## config.mk

```make
export PLATFORM = asap7
export DESIGN_NAME = fpmul_rr_arbiter_flat
export DESIGN_NICKNAME = d
export VERILOG_FILES = /design/src/rtl/fpmul_rr_arbiter_if.sv /design/src/rtl/fpmul_rr_arbiter.sv /design/src/flat_wrapper.sv
export SDC_FILE = /design/constraint.sdc
export NUM_CORES = 1
export LEC_CHECK = 0
export ABC_AREA = 1
export BUFFER_PORTS_ARGS = -buffer_cell BUFx2_ASAP7_75t_R
export CAP_MARGIN = 20
export CORE_ASPECT_RATIO = 1.4
export CORE_UTILIZATION = 46
export CORNER = BC
export DETAILED_ROUTE_END_ITERATION = 8
export PLACE_DENSITY = 0.79
export SLEW_MARGIN = 20
export SYNTH_ARGS = -nofsm -noshare
export SYNTH_HDL_FRONTEND = slang
export SYNTH_SLANG_ARGS = --single-unit
export TNS_END_PERCENT = 5
```

## constraint.sdc

```tcl
# times in ps, capacitances in fF
create_clock -name clk -period 390 [get_ports clk]
set_clock_uncertainty 10 [all_clocks]
set_input_delay 19.5 -clock clk [delete_from_list [all_inputs] [get_ports clk]]
set_output_delay 19.5 -clock clk [all_outputs]
set_load 1 [all_outputs]
```

## src/rtl/fpmul_rr_arbiter_if.sv

```systemverilog
// Handshake bundles for the shared-multiplier arbiter: the client-facing
// request/response bus and the operand/product link to the multiplier.
interface fpmul_req_if #(
    parameter int NREQ = 4,
    parameter int N    = 32
);
    logic [NREQ-1:0]   req_val;
    logic [NREQ-1:0]   req_rdy;
    logic [NREQ*N-1:0] req_a;
    logic [NREQ*N-1:0] req_b;
    logic [NREQ-1:0]   resp_val;
    logic [NREQ-1:0]   resp_rdy;
    logic [N-1:0]      resp_c;
    logic              resp_err;

    // Clients drive requests and response acceptance.
    modport master (
        output req_val, req_a, req_b, resp_rdy,
        input  req_rdy, resp_val, resp_c, resp_err
    );

    modport slave (
        input  req_val, req_a, req_b, resp_rdy,
        output req_rdy, resp_val, resp_c, resp_err
    );
endinterface

interface fpmul_mul_if #(
    parameter int N = 32
);
    logic         mul_snd_val;
    logic         mul_snd_rdy;
    logic [N-1:0] mul_a;
    logic [N-1:0] mul_b;
    logic         mul_rcv_val;
    logic         mul_rcv_rdy;
    logic [N-1:0] mul_c;

    // The arbiter is the master of the multiplier link.
    modport master (
        output mul_snd_val, mul_a, mul_b, mul_rcv_rdy,
        input  mul_snd_rdy, mul_rcv_val, mul_c
    );

    modport slave (
        input  mul_snd_val, mul_a, mul_b, mul_rcv_rdy,
        output mul_snd_rdy, mul_rcv_val, mul_c
    );
endinterface

```

## src/rtl/fpmul_rr_arbiter.sv

```systemverilog
// Round-robin controller time-sharing one iterative multiplier among NREQ clients.
// Optional WAIT watchdog enabled by defining FPMUL_ARB_WATCHDOG_EN.
module fpmul_rr_arbiter #(
    parameter int NREQ    = 4,
    parameter int N       = 32,
    parameter int TIMEOUT = 64
) (
    input  logic        clk,
    input  logic        reset,
    fpmul_req_if.slave  req,
    fpmul_mul_if.master mul
);
    localparam int            IW      = (NREQ > 1) ? $clog2(NREQ) : 1;
    localparam logic [IW-1:0] LAST_ID = IW'(NREQ - 1);

    typedef enum logic [1:0] {
        IDLE  = 2'd0,
        ISSUE = 2'd1,
        WAIT  = 2'd2,
        RESP  = 2'd3
    } state_t;

    state_t        state_reg, state_next;
    logic [IW-1:0] ptr_reg, ptr_next;
    logic [IW-1:0] id_reg, id_next;
    logic [N-1:0]  opa_reg, opa_next;
    logic [N-1:0]  opb_reg, opb_next;
    logic [N-1:0]  res_reg, res_next;

`ifdef FPMUL_ARB_WATCHDOG_EN
    localparam int            CW       = $clog2(TIMEOUT + 1);
    localparam logic [CW-1:0] CNT_LAST = CW'(TIMEOUT - 1);
    logic [CW-1:0] cnt_reg, cnt_next;
    logic          err_reg, err_next;
`endif

    logic [N-1:0] a_slice [NREQ];
    logic [N-1:0] b_slice [NREQ];

    generate
        for (genvar gi = 0; gi < NREQ; gi++) begin : g_unpack
            assign a_slice[gi] = req.req_a[gi*N +: N];
            assign b_slice[gi] = req.req_b[gi*N +: N];
        end
    endgenerate

    // Rotating priority: scan from the far end so the slot closest to ptr wins.
    logic          grant_any;
    logic [IW-1:0] grant_idx;
    logic [IW-1:0] cand;

    always_comb begin
        grant_any = 1'b0;
        grant_idx = '0;
        cand      = '0;
        for (int k = NREQ - 1; k >= 0; k--) begin
            cand = IW'((int'(ptr_reg) + k) % NREQ);
            if (req.req_val[cand]) begin
                grant_any = 1'b1;
                grant_idx = cand;
            end
        end
    end

    always_ff @(posedge clk or posedge reset) begin
        if (reset) begin
            state_reg <= IDLE;
            ptr_reg   <= '0;
            id_reg    <= '0;
            opa_reg   <= '0;
            opb_reg   <= '0;
            res_reg   <= '0;
`ifdef FPMUL_ARB_WATCHDOG_EN
            cnt_reg   <= '0;
            err_reg   <= 1'b0;
`endif
        end else begin
            state_reg <= state_next;
            ptr_reg   <= ptr_next;
            id_reg    <= id_next;
            opa_reg   <= opa_next;
            opb_reg   <= opb_next;
            res_reg   <= res_next;
`ifdef FPMUL_ARB_WATCHDOG_EN
            cnt_reg   <= cnt_next;
            err_reg   <= err_next;
`endif
        end
    end

    always_comb begin
        state_next = state_reg;
        ptr_next   = ptr_reg;
        id_next    = id_reg;
        opa_next   = opa_reg;
        opb_next   = opb_reg;
        res_next   = res_reg;
`ifdef FPMUL_ARB_WATCHDOG_EN
        cnt_next   = cnt_reg;
        err_next   = err_reg;
`endif
        case (state_reg)
            IDLE: begin
                // A product drained here is a leftover from a reset mid-op.
                if (grant_any) begin
                    opa_next   = a_slice[grant_idx];
                    opb_next   = b_slice[grant_idx];
                    id_next    = grant_idx;
                    state_next = ISSUE;
                end
            end
            ISSUE: begin
                if (mul.mul_snd_rdy) begin
                    state_next = WAIT;
`ifdef FPMUL_ARB_WATCHDOG_EN
                    cnt_next   = '0;
`endif
                end
            end
            WAIT: begin
                if (mul.mul_rcv_val) begin
                    res_next   = mul.mul_c;
                    state_next = RESP;
`ifdef FPMUL_ARB_WATCHDOG_EN
                    err_next   = 1'b0;
                end else if (cnt_reg == CNT_LAST) begin
                    // A product arriving on the timeout cycle still wins above.
                    res_next   = '0;
                    err_next   = 1'b1;
                    state_next = RESP;
                end else begin
                    cnt_next   = cnt_reg + CW'(1);
`endif
                end
            end
            RESP: begin
                if (req.resp_rdy[id_reg]) begin
                    ptr_next   = (id_reg == LAST_ID) ? '0 : id_reg + IW'(1);
                    state_next = IDLE;
                end
            end
            default: state_next = IDLE;
        endcase
    end

    // Outputs are forced low while reset is held, including the combinational grant.
    always_comb begin
        req.req_rdy     = '0;
        req.resp_val    = '0;
        req.resp_c      = '0;
        req.resp_err    = 1'b0;
        mul.mul_snd_val = 1'b0;
        mul.mul_a       = '0;
        mul.mul_b       = '0;
        mul.mul_rcv_rdy = 1'b0;
        if (!reset) begin
            case (state_reg)
                IDLE: begin
                    req.req_rdy[grant_idx] = grant_any;
                    mul.mul_rcv_rdy        = 1'b1;
                end
                ISSUE: begin
                    mul.mul_snd_val = 1'b1;
                    mul.mul_a       = opa_reg;
                    mul.mul_b       = opb_reg;
                end
                WAIT: begin
                    mul.mul_rcv_rdy = 1'b1;
                end
                RESP: begin
                    req.resp_val[id_reg] = 1'b1;
                    req.resp_c           = res_reg;
`ifdef FPMUL_ARB_WATCHDOG_EN
                    req.resp_err         = err_reg;
`endif
                end
                default: ;
            endcase
        end
    end
endmodule
```

## src/flat_wrapper.sv

```systemverilog
// flat-port wrapper written by rule: the top's interface ports become plain ports
module fpmul_rr_arbiter_flat 
#(
    parameter int NREQ    = 4,
    parameter int N       = 32,
    parameter int TIMEOUT = 64
)
  (clk, reset, req_req_val, req_req_a, req_req_b, req_resp_rdy, req_req_rdy, req_resp_val, req_resp_c, req_resp_err, mul_mul_snd_val, mul_mul_a, mul_mul_b, mul_mul_rcv_rdy, mul_mul_snd_rdy, mul_mul_rcv_val, mul_mul_c);
  fpmul_req_if #(.NREQ(NREQ), .N(N)) req_i ();
  fpmul_mul_if #(.N(N)) mul_i ();
  input  logic clk;
  input  logic reset;
  input wire logic [$bits(req_i.req_val)-1:0] req_req_val;
  input wire logic [$bits(req_i.req_a)-1:0] req_req_a;
  input wire logic [$bits(req_i.req_b)-1:0] req_req_b;
  input wire logic [$bits(req_i.resp_rdy)-1:0] req_resp_rdy;
  output wire logic [$bits(req_i.req_rdy)-1:0] req_req_rdy;
  output wire logic [$bits(req_i.resp_val)-1:0] req_resp_val;
  output wire logic [$bits(req_i.resp_c)-1:0] req_resp_c;
  output wire logic [$bits(req_i.resp_err)-1:0] req_resp_err;
  output wire logic [$bits(mul_i.mul_snd_val)-1:0] mul_mul_snd_val;
  output wire logic [$bits(mul_i.mul_a)-1:0] mul_mul_a;
  output wire logic [$bits(mul_i.mul_b)-1:0] mul_mul_b;
  output wire logic [$bits(mul_i.mul_rcv_rdy)-1:0] mul_mul_rcv_rdy;
  input wire logic [$bits(mul_i.mul_snd_rdy)-1:0] mul_mul_snd_rdy;
  input wire logic [$bits(mul_i.mul_rcv_val)-1:0] mul_mul_rcv_val;
  input wire logic [$bits(mul_i.mul_c)-1:0] mul_mul_c;
  assign req_i.req_val = req_req_val;
  assign req_i.req_a = req_req_a;
  assign req_i.req_b = req_req_b;
  assign req_i.resp_rdy = req_resp_rdy;
  assign req_req_rdy = req_i.req_rdy;
  assign req_resp_val = req_i.resp_val;
  assign req_resp_c = req_i.resp_c;
  assign req_resp_err = req_i.resp_err;
  assign mul_mul_snd_val = mul_i.mul_snd_val;
  assign mul_mul_a = mul_i.mul_a;
  assign mul_mul_b = mul_i.mul_b;
  assign mul_mul_rcv_rdy = mul_i.mul_rcv_rdy;
  assign mul_i.mul_snd_rdy = mul_mul_snd_rdy;
  assign mul_i.mul_rcv_val = mul_mul_rcv_val;
  assign mul_i.mul_c = mul_mul_c;
  fpmul_rr_arbiter #(.NREQ(NREQ), .N(N), .TIMEOUT(TIMEOUT)) u_core (.clk(clk), .reset(reset), .req(req_i), .mul(mul_i));
endmodule
```

After elaboration in Yosys (flattened, before gate mapping):

Cells that the tools add are included.

* bits in latches: 0
* output and inout bits: 107
* input bits: 300
* memories: 0
* bits in writable memories: 0
* register bits after elaboration: 102
* bits in read-only memories: 0
* word-level logic and storage cells: 85

* order comparisons: 9
* bitwise gates (word level): 2
* divide/modulo/power cells: 0
* reductions and logical operators: 8
* $add $sub $neg: 4
* eq/ne operators: 8
* multiply operators: 0
* mux-type cells: 48
* shifts and indexed selects: 0

Operators by type and width (count)
* two-way mux 32 bit: 10
* binary-select mux 32 bit (select 2 bit): 2
* less-than comparator 2 x 3 -> 1 bit, second input constant: 6
* two-way mux 2 bit: 9
* two-way mux 4 bit: 4
* two-way mux 1 bit: 15
* binary-select mux 1 bit (select 2 bit): 5
* case mux 2 bit (4 select lines): 1
* equality test 2 bit, second input constant: 3
* AND reduction 2 bit: 3
* adder 2 x 1 -> 2 bit, second input constant: 2
* adder 2 bit, second input constant: 2
* AND 4 bit: 1
* demux 1 bit (select 2 bit): 2
* greater-or-equal comparator 2 x 1 -> 1 bit, second input constant: 2
* != test 2 x 1 -> 1 bit, second input constant: 2
* != test 2 bit, second input constant: 2
* AND reduction 4 bit: 1
* greater-or-equal comparator 3 bit, second input constant: 1
* NOT 2 -> 3 bit: 1
* equality test 2 x 1 -> 1 bit, second input constant: 1
* logical AND 1 bit: 2
* logical NOT 2 bit: 1
* OR reduction 2 bit: 1

Longest topological paths before layout:

Gate-level depths: netlist (run 1).

* depth after elaboration: 14
* mapped depth: 14
* gate-level depth less buffers: 12

Least setup slack after synthesis (run 1):

No wires, ideal clock.

* kind: input to output
* start: input reset
* end: output mul_mul_a[0]
* slack: -21.3 ps
* arrival: 381.8 ps
* path buffers: 2
* stages: 6
* data required time: 360.5 ps
* cells stage by stage: INVx1 > AND3x1 > BUFx2 > INVx1 > BUFx2 > NOR2x1

* longest elaborated chain between the ends: 1

Ends and longest elaborated chain
* start, declared: RTL line flat_wrapper.sv:12 `input logic reset;`
* two-way mux 32 bit: RTL line fpmul_rr_arbiter.sv:156 `if (!reset) begin`
* end, declared: RTL line flat_wrapper.sv:22 `output wire logic [$bits(mul_i.mul_a)-1:0] mul_mul_a;`

No other way between the ends.

Worst setup path after layout (run 1):

* start: register u_core.ptr_reg[0]
* end: register u_core.opa_reg[14]

* longest elaborated chain between the ends: 11
* elaborated cells on any way between the ends: 24

Ends and longest elaborated chain
* start, declared: RTL line fpmul_rr_arbiter.sv:24 `logic [IW-1:0] ptr_reg, ptr_next;`
* start signal, assigned: RTL line fpmul_rr_arbiter.sv:79 `ptr_reg <= ptr_next;`
* adder 2 bit: RTL line fpmul_rr_arbiter.sv:57 `cand = IW'((int'(ptr_reg) + k) % NREQ);`
* binary-select mux 1 bit (select 2 bit): RTL line fpmul_rr_arbiter.sv:58 `if (req.req_val[cand]) begin`
* two-way mux 1 bit (not written as such): RTL line fpmul_rr_arbiter.sv:58
* two-way mux 2 bit (4 in a row): RTL line fpmul_rr_arbiter.sv:58
* NOT 2 -> 3 bit (not written as such): RTL line fpmul_rr_arbiter.sv:106 `opa_next = a_slice[grant_idx];`
* binary-select mux 32 bit (select 2 bit): RTL line fpmul_rr_arbiter.sv:106
* two-way mux 32 bit (not written as such) (2 in a row): RTL line fpmul_rr_arbiter.sv:106
* end signal, assigned: RTL line fpmul_rr_arbiter.sv:81 `opa_reg <= opa_next;`
* end, declared: RTL line fpmul_rr_arbiter.sv:26 `logic [N-1:0] opa_reg, opa_next;`

Parallel ways exist; a longest one is shown, timed or not. The select of a mux whose other input is x is not followed.
A chain may end at the register's enable or synchronous reset.

==> results.cfg, run 1 <==
[synth]
seq_area_frac_synth_pct = 29.4
yosys_warnings = 1
synth_area_leader_cell = DFFASRHQNx1
synth-xor-area-share_pct = 0.133
ys.flop_type = DFFASRHQNx1
synthTopCellsByCount = OAI21x1, AOI21x1, NOR2x1
synth_top_area_share_pct = 29.4
ys_ff_latch = 102
synth.area.top_cells = DFFASRHQNx1, OAI21x1, AOI21x1, NOR2x1, NAND2x1
synth_simple_gate_area_share_pct = 20.7
syn_area_per_cell_um2 = 0.126
syn_area_um2 = 131
async_reset_ff_share_pct = 100
synth_compound_gate_area_share_pct = 41.6
synth.most_common_cell = OAI21x1
synthCells = 1040
synth.distinct_cells = 27
synthAdderAreaFrac_pct = 0
synth_comb_area_leader = compound AO/OA/AOI/OAI gates

[detailed_routing]
vias_per_cell = 6.63
wl_mm = 4.47
dr.first_iter.drc_count = 267
ant_nets = 0
via_count = 14000
drt_pre_antenna_iters = 4
avgRoutedWirePerCell_um = 2.12
drc = 0

[clocking]
cts.repair.resized = 0
clkTransAtPathRegs_ps = 26
clock-sinks = 102
cts_buffers = 9
cts.path.max_buffers = 2
clockRootBuffer = BUFx4
htreeDepth = 3
cts_tree = built
clock_latency_ps = 51

[min_path]
min_path_type = in -> reg
min_from = req_req_b[54]

[run_status]
status = finished, violations left
violations = negative setup slack

[global_routing]
grt.total_usage_pct = 14.1
grt-ovfl-total = 0
grt_max_degree = 110
grt_pass1_vias = 12900
grt_pass1_wl_mm = 6.51

[die]
coreArea_um2 = 281
io_pins = 407
start_util_pct = 46.8
die_h_um = 22.0
die_area_um2 = 358
fp.dieW_um = 16.3
num_rows = 73

[finish]
drive_above_1_share_pct = 51.0
layout.nets = 2257
n_fill_cell = 1251
n_antenna_cell = 0
area_delta_synth_final_pct = 53.1
finalCoreUtilization_pct = 71.6

[worst_setup_path]
r2r_start = u_core.ptr_reg[0]$_DFFE_PP0P_
cp.arrival_ps = 430
required_ps = 430
cp_slowest_cell = DFFASRHQNx1
critPathMaxFanout = 68
crit_chain = BUFx6f -> INVx4 -> NAND2x2 -> AOI21x1 -> NOR2x1 -> OAI21x1 -> AOI21x1 -> BUFx24 -> OAI21x1 -> AOI21x1 -> BUFx2 -> OAI21x1 -> BUFx2 -> NAND2x1 -> BUFx2
cp-end-kind = register
worst_setup_path_start_kind = register
critPathLaunch = u_core.ptr_reg[0]$_DFFE_PP0P_
path_class = reg -> reg
slowest_delay_ps = 45

[timing]
worst_slew_pin_slew_ps = 242
hold_violations = 0
drv_slew = 0
setup_tns_ps = -0.0427
timing.fmax_ghz = 2.56
min_period_ps = 390
maxSlewHeadroom_pct = 24.5
setup_viol = 1
period_share_pct = 100
worst_slack_ps = -0.0427
rsz0062_at_grt = false

[power_and_ir_drop]
max-vdd-ir-drop_mv = 15.3
p_leak_nw = 108
p_per_area_nw_per_um2 = 26200

[placement]
dp_hpwl_mm = 2.89
port_buffers = 405
gp_congestion = 0.582

[flow_run]
drv_cap = 0
[per-layer routing]
layer	global-route usage, %	share of wire [%]	wire, um
M2	28.8	28	1260
M3	29.5	52	2300
M4	5.65	15	661
M5	4.93	5.5	246
M6	0	0	0
M7	0	0	0
[worst max-delay path: cells and delay by family, from the launching register on]
family	cells	cell delay, ps
buf+inv	6	112
simple gates	3	37
compound gates	6	105
flops	1	45
[path summary, 6_finish.rpt]
check	cells after the start	to	slack, ps
min	7	u_core.opb_reg[22]$_DFFE_PP0P_	3
min in group asynchronous	5	u_core.res_reg[22]$_DFFE_PP0P_	11
max	15	u_core.opa_reg[14]$_DFFE_PP0P_	-0.04
max in group asynchronous	5	u_core.opb_reg[5]$_DFFE_PP0P_	301
max reg2reg	15	u_core.opa_reg[14]$_DFFE_PP0P_	-0.04
min reg2reg	3	u_core.opa_reg[1]$_DFFE_PP0P_	52
[per-stage QoR]
| stage | std cells | power (W) | hold WS, ps | worst slack (ps) | area (um2) |
|---|---|---|---|---|---|
| after floorplan | 1141 | 0.00379 | 13.4 | 105 | 136 |
| after global placement | 1621 | 0.00411 | 25.9 | 55.5 | 165 |
| after detailed placement | 1621 | 0.00414 | 26.0 | 49.0 | 165 |
| after CTS | 1965 | 0.00483 | -20.7 | 2.43 | 191 |
| after global routing | 2108 | 0.00543 | 0.511 | 15.3 | 201 |
| final | 2108 | 0.00527 | 2.60 | -0.0427 | 201 |
[repair_timing]
| action | in CTS | in global routing |
|---|---|---|
| setup buffers | 0 | 1 |
| endpoints found under the hold margin | 147 | 72 |
| setup endpoints to repair | 0 | 8 |
| hold buffers | 328 | 142 |
[cell type report]
cell class	count	area (um2)	area share [%]
tap	146	4.26	2.12
inverter	51	2.33	1.16
sequential	102	38.7	19.2
multi-input combinational	789	82.1	40.8
tie	103	4.51	2.24
timing repair buffer	901	67.1	33.3
clock inverter	6	1.06	0.529
clock buffer	10	1.15	0.573
[power breakdown]
group          total, W  leakage, nW  switching [W]  internal (W)
clock network  0.000243         1.42       0.000156     0.0000870
registers      0.000842         12.1       0.000158      0.000684
logic           0.00419         94.2        0.00236       0.00183
[layout by cell type, fill, tap and decap left out]
cell and count:
AND3x1 9, NAND2x2 7, AO21x1 45, OA21x2 34, TIELOx1 1, BUFx4 9
AO22x1 1, BUFx2 875, OAI21x1 241, BUFx24 1, BUFx6f 11, NOR2x1 143
AND4x1 1, INVx2 4, BUFx12 1, TIEHIx1 102, NAND3x1 1, BUFx3 14
CKINVDCx6p67 2, DFFASRHQNx1 102, INVx4 2, XOR2x1 1, INVx1 46, AND2x4 1
NAND2x1 105, INVx3 1, AOI21x1 163, AND2x2 35, INVx5 2, NOR2x2 2
[cells by family (layout without fill, tap and decap cells)]
family                    count (synthesis)  in the layout
and+or+nand+nor                         304            304
DFF                                     102            102
xor gates and xnor gates                  1              1
other                                     2            103
AOI/OAI and AO/OA                       484            484
buffers and inverters                   147            968
Note: power is estimated with default switching activity, not from simulation.
==> inputs of run 2 (changes only) <==
ABC_AREA = 0   (was 1)
CORE_UTILIZATION = 45   (was 46)
PLACE_DENSITY = 0.8   (was 0.79)
==> run 2 against run 1 <==
- the flow now finishes without violations
- global-route usage rose by 0.79 points
- clock power fell by 9.5%
- critical path depth down 10
- sequential power increased by 9.7%
- wire length shrank 6.3%
- core utilization fell by 1.9 points
- hold slack gained 0.89 ps
- via count is 9.8% lower
- power fell by 38%
- register-to-register slack improved by 80 ps
- combinational power decreased by 49%
- non-clock buffer count is 122 lower
- critical path type is now reg -> out
==> results.cfg, run 2 <==
[synth]
synthTopCellsByCount = OA21x2, OA211x2, NAND2x1
synth_simple_gate_area_share_pct = 17.3
seq_area_frac_synth_pct = 34.1
ys_ff_latch = 102
synth_comb_area_leader = compound AO/OA/AOI/OAI gates
synth_area_leader_cell = DFFASRHQNx1
synth-xor-area-share_pct = 0.142
synth_compound_gate_area_share_pct = 40.4
async_reset_ff_share_pct = 100
synthCells = 825
synth_top_area_share_pct = 34.1
syn_area_per_cell_um2 = 0.137
ys.flop_type = DFFASRHQNx1
synth.distinct_cells = 28
yosys_warnings = 1
synth.area.top_cells = DFFASRHQNx1, OA211x2, OA21x2, NAND2x1, NOR2x1
synthAdderAreaFrac_pct = 0
syn_area_um2 = 113
synth.most_common_cell = OA21x2

[clocking]
cts_tree = built
clkTransAtPathRegs_ps = 27
cts_buffers = 9
clock-sinks = 102
htreeDepth = 3
clock_latency_ps = 51
post-cts-setup-buffer-count = 0
clockRootBuffer = BUFx4
cts.path.max_buffers = 2

[global_routing]
grt_pass1_vias = 11600
grt_pass1_wl_mm = 6.11
grt.total_usage_pct = 14.9
grt-ovfl-total = 0
grt_max_degree = 66

[worst_setup_path]
slowest_delay_ps = 73
worst_setup_path_start_kind = register
crit_chain = INVx1 -> OR3x2 -> BUFx6f -> NOR2x1 -> BUFx2
worstReg2RegEnd = u_core.opa_reg[11]$_DFFE_PP0P_
cpLargestDelayFamily = simple AND/OR/NAND/NOR gates
path_class = reg -> out
cp.arrival_ps = 303
cp_slowest_cell = OR3x2
rr_worst_depth = 7
worst-path-buf-inv = 3
r2r_start = u_core.ptr_reg[1]$_DFFE_PP0P_
critPathMaxFanout = 34
rrSetupSlack_ps = 80
cp-end-kind = primary output
critPathLaunch = u_core.state_reg[1]$_DFFE_PP0P_
required_ps = 361

[timing]
timing.fmax_ghz = 3.01
hold_violations = 0
min_period_ps = 332
maxSlewHeadroom_pct = 48.1
setup_tns_ps = 0
setup_viol = 0
worst_slew_pin_slew_ps = 166
rsz0062_at_grt = false
drv_slew = 0
period_share_pct = 85.2
worst_slack_ps = 57.6

[die]
die_area_um2 = 320
fp.dieW_um = 15.4
coreArea_um2 = 248
io_pins = 407
die_h_um = 20.8
num_rows = 69
start_util_pct = 45.6

[finish]
area_delta_synth_final_pct = 52.9
drive_above_1_share_pct = 68.4
n_fill_cell = 1053
n_antenna_cell = 0
layout_common_cells = BUFx2, OA21x2, OA211x2, NAND2x1
layout.nets = 1915
finalCoreUtilization_pct = 69.7
final_common_cell = BUFx2

[min_path]
min_to = u_core.res_reg[29]$_DFFE_PP0P_
whs_path_depth = 5
min_from = mul_mul_c[29]
min_path_type = in -> reg

[flow_run]
drv_cap = 0

[power_and_ir_drop]
power_w = 0.00327
max-vdd-ir-drop_mv = 4.61
p_leak_nw = 91.5
p_per_area_nw_per_um2 = 18900

[run_status]
status = finished, final reports clean

[detailed_routing]
drc = 0
vias_per_cell = 7.17
via_count = 12600
ant_nets = 0
wl_mm = 4.19
avgRoutedWirePerCell_um = 2.38
dr.first_iter.drc_count = 381
drt_pre_antenna_iters = 4

[placement]
dp_hpwl_mm = 2.71
gp_congestion = 0.585
port_buffers = 405
pre_cts_slack_ps = 113
## run 2: stage by stage
stage | instance area, um2 | hold WS [ps] | cells
floorplan | 118 | 14.4 | 926
global placement | 145 | 26.0 | 1387
detailed placement | 145 | 26.2 | 1387
CTS | 168 | -15.5 | 1685
global route | 173 | 0.988 | 1757
finish | 173 | 3.49 | 1757
## run 2: cell families (layout without fill, tap and decap cells)
family | count (synthesis) | after routing
simple gates | 221 | 221
xor+xnor | 1 | 1
other cells | 2 | 103
flops | 102 | 102
compound gates | 382 | 382
buf+inv | 117 | 810
## run 2: worst max-delay path by stage
stage	to	slack (ps)	depth (start not counted)
6_report	mul_mul_b[25]	58	5
5_1_grt	mul_mul_b[19]	47	5
4_1_cts	req_req_rdy[0]	69	5
3_5_place_dp	u_core.opb_reg[23]$_DFFE_PP0P_	113	8
3_3_place_gp	u_core.opb_reg[23]$_DFFE_PP0P_	116	8
2_1_floorplan	mul_mul_rcv_rdy	80	2
## run 2: metal layers
metal  vias up  wire, um  GRT usage, %
M3        1355      2080          31.4
M2        6441      1160          29.1
M4         288       626          5.39
M6           0         0             0
M7           -         0             0
M1        4519         -             -
M5           2       327          6.99
## run 2: timing repair
action,in CTS,in global routing
gates resized for setup,0,0
hold buffers,283,72
endpoints found under the hold margin,132,26
## run 2: area by class of cell
class	count	area, um2	share of cell area [%]
repair buffers	779	57.5	33.2
clock buffers	9	0.919	0.531
tie cells	103	4.51	2.60
inverters	16	0.744	0.430
multi-input cells	604	65.5	37.8
well taps	138	4.02	2.32
clock inverters	6	1.24	0.716
flip-flops and latches	102	38.7	22.3
## run 2: power breakdown
part	switching (W)	internal (W)	total [W]	leakage, nW
Combinational	0.000902	0.00122	0.00213	77.9
Sequential	0.000209	0.000715	0.000924	12.5
Clock	0.000151	0.0000690	0.000220	1.18
Total	0.00126	0.00201	0.00327	91.5
## run 2: worst reg2reg max path: stages (launching register included)
cell and delay (ps):
DFFASRHQNx1 71, OAI21x1 15, AO221x1 62, BUFx6f 44, OA211x2 56, OA21x2 19
OA31x2 17, BUFx2 13
==> inputs of run 3 (changes only) <==
ABC_AREA = default   (was 0)
BUFFER_PORTS_ARGS = default   (was -buffer_cell BUFx2_ASAP7_75t_R)
CORE_UTILIZATION = 50   (was 45)
DONT_BUFFER_PORTS = 1   (was default)
PLACE_DENSITY = 0.7   (was 0.8)
SKIP_LAST_GASP = 1   (was default)
==> run 3 against run 2 <==
- power shrank 4.7%
- final area decreased by 16%
- fmax grew 7.6%
- critical path depth fell by 1
- wire length decreased by 13%
- clock power is 7% higher
- clock-buffer cell count up 4
- register-to-register slack gained 7 ps
- sequential share of layout area is 4.3 points higher
- sequential cell count did not move
- sequential power shrank 1%
- core utilization is 4.4 points lower
==> results.cfg, run 3 (synthesized netlist as in run 2, its figures left out) <==
[timing]
min_period_ps = 309
maxSlewHeadroom_pct = 44.3
hold_violations = 0
worst_slew_pin_slew_ps = 178
period_share_pct = 79.2
setup_viol = 0
setup_tns_ps = 0
drv_slew = 0
rsz0062_at_grt = false
timing.fmax_ghz = 3.24

[detailed_routing]
via_count = 10800
avgRoutedWirePerCell_um = 2.64
drt_pre_antenna_iters = 7
vias_per_cell = 7.85
ant_nets = 0
wl_mm = 3.65
dr.first_iter.drc_count = 332
drc = 0

[worst_setup_path]
worstReg2RegEnd = u_core.opa_reg[21]$_DFFE_PP0P_
critPathLaunch = u_core.state_reg[1]$_DFFE_PP0P_
rr_worst_depth = 6
crit_chain = INVx1 -> OR3x2 -> BUFx3 -> NOR2x1
cpLargestDelayFamily = simple AND/OR/NAND/NOR gates
path_class = reg -> out
cp.arrival_ps = 279
slowest_delay_ps = 64
cp_slowest_cell = OR3x2
worst-path-buf-inv = 2
worst_setup_path_start_kind = register
rrSetupSlack_ps = 87
cp-end-kind = primary output
r2r_start = u_core.ptr_reg[0]$_DFFE_PP0P_
required_ps = 361
critPathMaxFanout = 27

[finish]
layout_common_cells = BUFx2, OA21x2, OA211x2, NAND2x1
finalCoreUtilization_pct = 65.3
layout.nets = 1547
n_fill_cell = 1055
instances_no_fill = 1381
area_delta_synth_final_pct = 28.4
drive_above_1_share_pct = 59.2
final_common_cell = BUFx2
n_antenna_cell = 0

[global_routing]
grt-ovfl-total = 0
grt_pass1_wl_mm = 4.86
grt_pass1_vias = 9096
grt_max_degree = 65
grt.total_usage_pct = 13.3

[placement]
port_buffers = 0
dp.cells = 979
dp_hpwl_mm = 2.36
gp_congestion = 0.593

[min_path]
min_from = req_req_a[90]
min_path_type = in -> reg
whs_path_depth = 4
min_to = u_core.opa_reg[26]$_DFFE_PP0P_

[power_and_ir_drop]
p_leak_nw = 73.8
p_per_area_nw_per_um2 = 21400
max-vdd-ir-drop_mv = 5.36

[flow_run]
drv_cap = 0

[clocking]
clock-sinks = 102
htreeDepth = 3
clock_latency_ps = 51
cts_tree = built
clkTransAtPathRegs_ps = 22
cts.path.max_buffers = 2
clockRootBuffer = BUFx4
cts_buffers = 9
post-cts-setup-buffer-count = 0

[die]
io_pins = 407
die_h_um = 19.8
start_util_pct = 50.8
die_area_um2 = 291
fp.dieW_um = 14.7
num_rows = 65
coreArea_um2 = 223

[run_status]
status = finished, final reports clean
[run 3: cell count changes in the layout (fill, tap and decap cells not counted), moves of 2 or more]
cell | previous run | this run
BUFx2 | 760 | 388
BUFx3 | 11 | 21
BUFx6f | 8 | 3
CKINVDCx5p33 | 3 | 0
BUFx8 | 0 | 2
[run 3: metrics by stage]
step | setup slack [ps] | area (um2) | hold WS [ps] | power [W]
2_1_floorplan | 80.0 | 118 | 14.4 | 0.00236
3_3_place_gp | 114 | 115 | 14.5 | 0.00241
3_5_place_dp | 109 | 115 | 14.6 | 0.00242
4_1_cts | 85.1 | 132 | -26.0 | 0.00296
5_1_grt | 73.9 | 145 | 0.224 | 0.00321
6_report | 81.2 | 145 | 3.57 | 0.00312
[run 3: worst max path at each step]
stage | end | slack, ps | cells past startpoint
2_1_floorplan | mul_mul_rcv_rdy | 80 | 2
3_3_place_gp | u_core.opb_reg[14]$_DFFE_PP0P_ | 114 | 7
3_5_place_dp | u_core.opb_reg[14]$_DFFE_PP0P_ | 109 | 5
4_1_cts | mul_mul_a[20] | 85 | 4
5_1_grt | req_req_rdy[2] | 74 | 4
6_report | mul_mul_a[20] | 81 | 4
[run 3: report_power, final]
group / switching, W / internal [W]
clock network: 0.000133 / 0.000102
logic: 0.000852 / 0.00112
registers: 0.000201 / 0.000715
total: 0.00118 / 0.00193
[run 3: worst register-to-register path, stage by stage (launching register included)]
cell and delay, ps:
DFFASRHQNx1 68, NAND2x1 26, OA211x2 83, OA211x2 59
OA21x2 17, OA21x2 16, BUFx2 13
[run 3: cell type report]
cell class / count / area, um2 / share of cell area [%]
Clock buffer: 13 / 1.57 / 1.08
Clock inverter: 2 / 0.175 / 0.120
Inverter: 16 / 0.744 / 0.511
Multi-Input combinational cell: 604 / 65.5 / 45.0
Sequential cell: 102 / 38.7 / 26.6
Tap cell: 130 / 3.79 / 2.61
Tie cell: 103 / 4.51 / 3.10
Timing Repair Buffer: 411 / 30.5 / 21.0
[run 3: repair_timing]
action / 4_1_cts / 5_1_grt
gates resized for setup: 0 / 0
endpoints found under the hold margin: 150 / 136
setup endpoints to repair: 0 / 0
hold buffers: 202 / 185
[run 3: per-layer routing]
| layer | vias to the layer above | track usage [%] | wire length, um |
|---|---|---|---|
| M1 | 3783 | - | - |
| M2 | 5544 | 26.8 | 1010 |
| M3 | 1210 | 25.1 | 1680 |
| M4 | 297 | 6.38 | 597 |
| M5 | 12 | 7.34 | 357 |
| M6 | 0 | 0 | 5 |
| M7 | - | 0 | 0 |
